### src/rtl/free_list.sv
// Banked physical-register free list: one circular FIFO per PRF bank, fed by committed
// releases and drained by rename, with all-or-nothing round-robin bank assignment per cycle.
module free_list #(
    parameter int unsigned PR_COUNT          = 128,
    parameter int unsigned BANK_COUNT        = 4,
    parameter int unsigned INIT_MAPPED_COUNT = 64,
    localparam int unsigned LOG_PR           = $clog2(PR_COUNT),
    localparam int unsigned CNT_W            = $clog2(PR_COUNT + 1)
) (
    input  logic                         CLK,
    input  logic                         RST,
    input  logic [BANK_COUNT-1:0]        enq_valid_by_bank,
    input  logic [BANK_COUNT*LOG_PR-1:0] enq_pr_by_bank,
    input  logic [BANK_COUNT-1:0]        deq_req_valid_by_lane,
    output logic                         deq_req_ready,
    output logic [BANK_COUNT*LOG_PR-1:0] deq_pr_by_lane,
    output logic [CNT_W-1:0]             free_cnt
);

    localparam int unsigned LOG_BANK  = $clog2(BANK_COUNT);
    localparam int unsigned DEPTH     = PR_COUNT / BANK_COUNT;
    localparam int unsigned LOG_DEPTH = $clog2(DEPTH);
    localparam int unsigned UPPER_W   = LOG_PR - LOG_BANK;
    localparam int unsigned CW        = LOG_DEPTH + 1;
    localparam int unsigned INIT_HEAD = INIT_MAPPED_COUNT / BANK_COUNT;
    localparam int unsigned INIT_FREE = DEPTH - INIT_HEAD;

    logic [UPPER_W-1:0]   mem_q  [BANK_COUNT][DEPTH];
    logic [LOG_DEPTH-1:0] head_q [BANK_COUNT];
    logic [LOG_DEPTH-1:0] tail_q [BANK_COUNT];
    logic [CW-1:0]        cnt_q  [BANK_COUNT];
    logic [CW-1:0]        cnt_d  [BANK_COUNT];
    logic [LOG_BANK-1:0]  rr_q;
    logic [BANK_COUNT-1:0] bank_sel;
    logic [LOG_BANK-1:0]  cur_bank;
    logic [LOG_BANK:0]    req_cnt;
    logic                 fire;
    logic [CNT_W-1:0]     free_sum;

    // Requesting lanes take consecutive banks starting at rr_q, so assigned banks never collide.
    always_comb begin
        bank_sel       = '0;
        deq_pr_by_lane = '0;
        req_cnt        = '0;
        cur_bank       = '0;
        deq_req_ready  = 1'b1;
        for (int i = 0; i < int'(BANK_COUNT); i++) begin
            if (deq_req_valid_by_lane[i]) begin
                cur_bank = rr_q + req_cnt[LOG_BANK-1:0];
                bank_sel[cur_bank] = 1'b1;
                deq_pr_by_lane[i*LOG_PR +: LOG_PR] = {mem_q[cur_bank][head_q[cur_bank]], cur_bank};
                if (cnt_q[cur_bank] == '0) begin
                    deq_req_ready = 1'b0;
                end
                req_cnt = req_cnt + 1'b1;
            end
        end
        fire = (req_cnt != '0) && deq_req_ready;
    end

    always_comb begin
        free_sum = '0;
        for (int b = 0; b < int'(BANK_COUNT); b++) begin
            cnt_d[b] = cnt_q[b] + CW'(enq_valid_by_bank[b]) - CW'(fire & bank_sel[b]);
            free_sum = free_sum + CNT_W'(cnt_d[b]);
        end
    end

    // Reset image: entry e holds upper value e, so the free region 16..31 is already in order.
    always_ff @(posedge CLK) begin
        if (RST) begin
            for (int b = 0; b < int'(BANK_COUNT); b++) begin
                for (int e = 0; e < int'(DEPTH); e++) begin
                    mem_q[b][e] <= UPPER_W'(e);
                end
                head_q[b] <= LOG_DEPTH'(INIT_HEAD);
                tail_q[b] <= LOG_DEPTH'(INIT_HEAD + INIT_FREE);
                cnt_q[b]  <= CW'(INIT_FREE);
            end
            rr_q     <= '0;
            free_cnt <= CNT_W'(INIT_FREE * BANK_COUNT);
        end else begin
            for (int b = 0; b < int'(BANK_COUNT); b++) begin
                if (enq_valid_by_bank[b]) begin
                    mem_q[b][tail_q[b]] <= enq_pr_by_bank[b*LOG_PR + LOG_BANK +: UPPER_W];
                    tail_q[b] <= tail_q[b] + 1'b1;
                end
                if (fire && bank_sel[b]) begin
                    head_q[b] <= head_q[b] + 1'b1;
                end
                cnt_q[b] <= cnt_d[b];
            end
            if (fire) begin
                rr_q <= rr_q + req_cnt[LOG_BANK-1:0];
            end
            free_cnt <= free_sum;
        end
    end

    for (genvar b = 0; b < int'(BANK_COUNT); b++) begin : g_chk
        a_enq_full : assert property (@(posedge CLK) disable iff (RST)
            enq_valid_by_bank[b] |-> cnt_q[b] != CW'(DEPTH));
        a_enq_bank : assert property (@(posedge CLK) disable iff (RST)
            enq_valid_by_bank[b] |-> enq_pr_by_bank[b*LOG_PR +: LOG_BANK] == LOG_BANK'(b));
        a_deq_empty : assert property (@(posedge CLK) disable iff (RST)
            (fire && bank_sel[b]) |-> cnt_q[b] != '0);
    end

endmodule

### config.mk
export PLATFORM = asap7
export DESIGN_NAME = free_list
export DESIGN_NICKNAME = d
export VERILOG_FILES = /design/src/rtl/free_list.sv
export SDC_FILE = /design/constraint.sdc
export NUM_CORES = 2
export LEC_CHECK = 0
export ABC_AREA = 0
export BUFFER_PORTS_ARGS = -buffer_cell BUFx2_ASAP7_75t_R
export CAP_MARGIN = 20
export CORE_UTILIZATION = 57
export CORNER = BC
export DETAILED_ROUTE_END_ITERATION = 12
export GPL_TIMING_DRIVEN = 1
export PLACE_DENSITY = 0.75
export SETUP_SLACK_MARGIN = 20.0
export SLEW_MARGIN = 20
export SYNTH_ARGS = -nofsm -noshare
export SYNTH_HDL_FRONTEND = slang
export SYNTH_SLANG_ARGS = --single-unit
### constraint.sdc
# times in ps, capacitances in fF
create_clock -name CLK -period 797 [get_ports CLK]
set_input_delay 39.85 -clock CLK [delete_from_list [all_inputs] [get_ports CLK]]
set_output_delay 39.85 -clock CLK [all_outputs]
set_load 10 [all_outputs]
; ---- Word level (Yosys, flattened, before mapping)
; Memory sizes are Yosys's and may differ from the RTL's. A register that Yosys moved wholly into a read port is not among the register bits.
; Index checks and enable logic that the tools add are counted.
[op_classes]
bitwise = 667
n_addsub = 26
mux = 737
n_lt_le_gt_ge = 20
reduce_logical = 18
[ops]
columns = op, count
row1 = 1-bit two-way mux, 680
row2 = 1-bit bitwise OR, 652
row3 = 160-bit two-way mux, 4
row4 = 5-bit binary-select mux with 5-bit select, 4
row5 = 5-bit demux with 5-bit select, 4
row6 = 5-bit two-way mux, 20
row7 = 6-bit >= comparator (second input constant), 8
row8 = 5-bit inverter with 6-bit output, 8
row9 = 5-bit by 1-bit adder with 5-bit output (second input constant), 8
row10 = 7-bit two-way mux, 4
row11 = 6-bit by 1-bit adder with 6-bit output, 4
row12 = 6-bit zero test, 4
row13 = 6-bit by 1-bit less-than comparator with 1-bit output (second input constant), 4
row14 = 6-bit two-way mux, 4
row15 = 6-bit by 1-bit subtractor with 6-bit output, 4
row16 = 4-bit two-way mux, 4
row17 = 1-bit logical AND, 13
row18 = 2-bit by 3-bit less-than comparator with 1-bit output (second input constant), 4
row19 = 2-bit two-way mux, 6
row20 = 4-bit bitwise OR, 3
row21 = 3-bit by 1-bit adder with 3-bit output (second input constant), 3
row22 = 3-bit two-way mux, 3
row23 = 2-bit adder, 4
row24 = 7-bit by 6-bit adder with 8-bit output, 1
row25 = other kinds (6), 15
[totals]
elab_cells = 1474
register_bits = 10
in_bits = 38
n_memories = 4
out_inout_bits = 37
mem_bits_rw = 704
[memory_table]
columns = name, words, width, read_ports, rd_ports_with_merged_regs, wr, line
row1 = mem_q, 4, 160, 4, 1, 4, 28  ; logic [UPPER_W-1:0] mem_q [BANK_COUNT][DEPTH];
row2 = cnt_q, 4, 6, 8, 1, 4, 31  ; logic [CW-1:0] cnt_q [BANK_COUNT];
row3 = head_q, 4, 5, 8, 1, 4, 29  ; logic [LOG_DEPTH-1:0] head_q [BANK_COUNT];
row4 = tail_q, 4, 5, 4, 0, 4, 30  ; logic [LOG_DEPTH-1:0] tail_q [BANK_COUNT];

; ---- Logic depth before layout (Yosys ltp)
[logic_depth]
word_depth = 17
mapped_depth = 25
depth_no_buf = 23

; ---- Least setup slack after synthesis
; Ideal clock, no wire load.
[synth_path]
kind = register to register
startpoint = reg rr_q[0]
endpoint = reg free_cnt[6]
path_slack_ps = 182.5
arrival_ps = 599.9
period_less_slack_ps = 614.5
required_ps = 782.4
setup_time_ps = 14.6
path_buffers = 1
path_stages_with_launch = 23
cell_sequence = DFFHQNx1 > INVx2 > AO21x1 > BUFx2 > AND3x1 > AO22x1 > AOI211x1 > AND3x1 > XNOR2x2 > NAND2x1 > FAx1 > FAx1 > INVx1 > FAx1 > OR3x1 > INVx1 > FAx1 > INVx1 > FAx1 > MAJx2 > MAJx2 > XNOR2x2 > NAND2x1
[synth_lines]
columns = item, line
row1 = "start, declared", 33  ; logic [LOG_BANK-1:0] rr_q;
row2 = "start signal, assigned", 94  ; rr_q <= rr_q + req_cnt[LOG_BANK-1:0];
row3 = "end signal, assigned", 81  ; free_cnt <= CNT_W'(INIT_FREE * BANK_COUNT);
row4 = "end signal, assigned", 96  ; free_cnt <= free_sum;
row5 = "end, declared", 17  ; output logic [CNT_W-1:0] free_cnt

; ---- Worst setup path in the final report
[layout_path]
startpoint = reg rr_q[0]
endpoint = out deq_pr_by_lane[20]
[layout_via]
elab_chain_len = 7
elab_cells_between_ends = 8
classes_between = add/sub (1) / mux (4) / bitwise (1) / memory (2)
[layout_lines]
columns = item, line
row1 = 2-bit adder (*), 49  ; cur_bank = rr_q + req_cnt[LOG_BANK-1:0];
row2 = memory read 4 x 5 bit, n/a
row3 = 5-bit inverter with 6-bit output (not written as such), 51  ; deq_pr_by_lane[i*LOG_PR +: LOG_PR] = {mem_q[cur_bank][head_q[cur_bank]], cur_bank};
row4 = 5-bit binary-select mux with 5-bit select (*), 51
row5 = 5-bit two-way mux (not written as such) (*) (2 in a row), 51
row6 = 7-bit two-way mux (*), 48  ; if (deq_req_valid_by_lane[i]) begin
row7 = "end, declared", 16  ; output logic [BANK_COUNT*LOG_PR-1:0] deq_pr_by_lane,
; Mark *: on every way between the ends. The rest lies on a longest branch, timed or not. The select of a mux whose other input is x is not followed.

==> flow_summary.toml <==
[outcome]
status = "complete, but fails checks"
failed_checks = "max-slew violations, negative setup slack"

[clock_tree]
tritoncts = "built"
clock_path_buffers = 3
htreeDepth = 2
root_buffer = "BUFx8"
postCtsSetupBuffers = 0
cts_sinks = 716
clkTransAtPathRegs_ps = 13
cts_buffers = 42
insertion_delay_ps = 87

[synthesis]
yosys_register_bits = 716
synth_area_per_cell_sq_um = 0.112
mappedNetlistArea_sq_um = 907
async_flop_share = 0
synth_top_cell_area_share = 0.230
synth_area_leaders = "DFFHQNx1, AO21x1, OA211x2, NAND2x1, BUFx2"
synth.distinct_cells = 53
yosysWarnings = 1
synth_nets = 8161
netlist.top_cell.by_area = "DFFHQNx1"
yosys_most_used_dff = "DFFHQNx1"
yosysSeqAreaShare = 0.230
netlist_instances = 8104

[drt]
via_count = 89200
vias_per_cell = 11.3
routed_wl_um = 37500
drt_iter0_drc = 3644
wl_m4_um = 9160
antenna_left = 0
drc = 0
routedWlPerCell_um = 4.75
dr.max_layer_used = "M7"
drtPass1Iterations = 5
m2Wirelength_um = 8860
wl_m3_um = 16000

[die]
dieArea_sq_mm = 0.00175
initial_core_util = 0.573
core-area_sq_mm = 0.00158
io_pins = 75
fp.dieH_um = 41.9
die_w_um = 41.9
row_count = 147

[finish]
drive_gt1_frac = 0.285
nets = 7564
synthToLayoutAreaGrowth_pct = -0.887
postLayoutCoreUtil = 0.568
antennaDiodeCount = 0

[sta]
min_period_over_period = 1.04
fin_tns_setup_ps = -92.7
fin_ws_ps = -28.0
hold_violations = 0
relSlewSlack = -0.484
rsz0062_at_grt = "false"
maxSlewViolCount = 114
clock-skew-final_ps = 11.4
max_freq_mhz = 1210
setup_violations = 5
period_needed_ps = 825
max_slew.worst_pin.slew_ps = 475

[worst_setup_path]
rr_worst_depth = 22
crit_path_end_kind = "primary output"
required_ps = 757
crit_type = "register to primary output"
startpoint_type = "register"
crit_start = "rr_q[0]"
rr_startpoint = "rr_q[0]"
crit_arrival_ps = 785
worstPathMaxFanout = 119

[power_and_ir_drop]
power.density_mw_per_mm2 = 13300
vdd_ir_drop_max_v = 0.00660
p_leak_nw = 609

[global_routing]
globalRouteOverflowTotal = 0
grt_pass1_vias = 72000
grt_max_degree = 131
grt.total_usage = 0.242
grt_pass1_wl_um = 50200

[placement]
gp_congestion = 0.686
portBuffers = 66
dp_hpwl_um = 22700

[worst_hold_path]
min_from = "enq_pr_by_bank[23]"
hp-class = "primary input to register"
min_path_cells = 3

[job]
drv_cap = 0
==> area by class of cell <==
class | instances | area [sq um]
Sequential cell | 716 | 209
Clock buffer | 66 | 18.4
Multi-Input combinational cell | 6069 | 614
Tap cell | 368 | 10.7
Fill cell | 8613 | 683
Timing Repair Buffer | 246 | 27.0
Inverter | 432 | 19.0
Clock inverter | 10 | 0.977
==> worst max-delay path, stage by stage (launching register included) <==
cell,delay (ps)
DFFHQNx2,68
INVx2,31
FAx1,45
BUFx6f,25
INVx3,39
BUFx6f,28
OA211x2,116
OR3x1,26
AO31x2,17
OA211x2,25
OR3x1,31
OA211x2,35
BUFx2,28
==> registers in the layout, indices dropped and copies added (netlist names), named ones only <==
register and count:
free_cnt 8, rr_q 2, head_q 20, cnt_q 24, mem_q 640, tail_q 20
==> synth_stat cells, types with 20 or more instances <==
cell / number
AND2x2: 398
AND3x1: 666
OAI22x1: 20
NOR2x1: 153
AO221x1: 265
DFFHQNx1: 716
AND4x1: 65
OA211x2: 729
OA21x2: 355
AO32x1: 41
XNOR2x2: 48
BUFx2: 839
NAND2x1: 742
OR4x1: 102
AOI21x1: 163
OR2x2: 178
OAI21x1: 221
OR3x1: 444
INVx1: 429
OA221x2: 24
AO21x1: 1239
AOI211x1: 71
BUFx3: 40
==> stage by stage <==
step / std cells / hold WS, ps / cell area, sq um / worst slack, ps / power, mW
after floorplan: 8104 / 37.6 / 907 / 182 / 8.93
after CTS: 7890 / 0.160 / 894 / 55.0 / 11.5
after global routing: 7907 / 2.70 / 899 / 21.5 / 12.0
after detailed placement: 7783 / 40.7 / 872 / 69.3 / 10.3
final: 7907 / 5.89 / 899 / -28.0 / 12.0
after global placement: 7777 / 39.7 / 871 / 74.6 / 10.2
==> per-layer routing <==
metal | GRT usage | up-vias
M2 | 0.469 | 45100
M5 | 0.117 | 384
M7 | 0.00123 | -
M3 | 0.446 | 12900
M1 | - | 28100
M6 | 0.000738 | 14
M4 | 0.166 | 2718
==> worst paths after layout <==
kind / to / slack (ps)
worst min-delay path: mem_q[3][55] / 6
worst max-delay path: deq_pr_by_lane[20] / -28
worst max register to register: free_cnt[6] / 52
worst min register to register: mem_q[0][3] / 41
==> timing repair <==
| item | in CTS | in global routing |
|---|---|---|
| endpoints found under the setup margin | 0 | 2 |
| gates resized for setup | 0 | 1 |
| hold buffers | 31 | 0 |
| endpoints found under the hold margin | 80 | 0 |
==> cells by family (layout without fill, tap and decap cells) <==
| family | Yosys count | in the layout | share of synthesized area |
|---|---|---|---|
| AO/OA/AOI/OAI | 3190 | 3191 | 0.386 |
| buffers and inverters | 1320 | 754 | 0.0935 |
| AND/OR/NAND/NOR | 2788 | 2788 | 0.273 |
| flip-flops | 716 | 716 | 0.230 |
| XOR/XNOR | 64 | 64 | 0.0114 |
| adder cells (fa/ha/maj) | 26 | 26 | 0.00529 |
==> where the power goes <==
group          switching (mW)  internal (mW)
registers               0.122           1.47
logic                    5.14           4.04
clock network           0.563          0.660
total                    5.82           6.17
==> layout by cell type (no fill, tap or decap), types with 11 or more instances in the layout <==
| cell | n |
|---|---|
| OA21x2 | 356 |
| AOI211x1 | 71 |
| OA221x2 | 24 |
| NAND2x1 | 738 |
| OR4x1 | 101 |
| NOR2x1 | 153 |
| AND3x1 | 665 |
| INVx1 | 425 |
| OAI21x1 | 221 |
| OR5x1 | 17 |
| OR2x2 | 178 |
| DFFHQNx1 | 713 |
| XOR2x2 | 12 |
| AO211x2 | 11 |
| BUFx3 | 78 |
| AO221x1 | 264 |
| BUFx6f | 53 |
| OR3x1 | 443 |
| AND4x1 | 65 |
| AO32x1 | 41 |
| AO21x1 | 1239 |
| BUFx16f | 54 |
| OA211x2 | 729 |
| XNOR2x2 | 50 |
| BUFx2 | 101 |
| FAx1 | 19 |
| AND2x2 | 398 |
| AOI21x1 | 163 |
| OAI22x1 | 20 |
No activity file was read; power rests on OpenSTA's default activity.
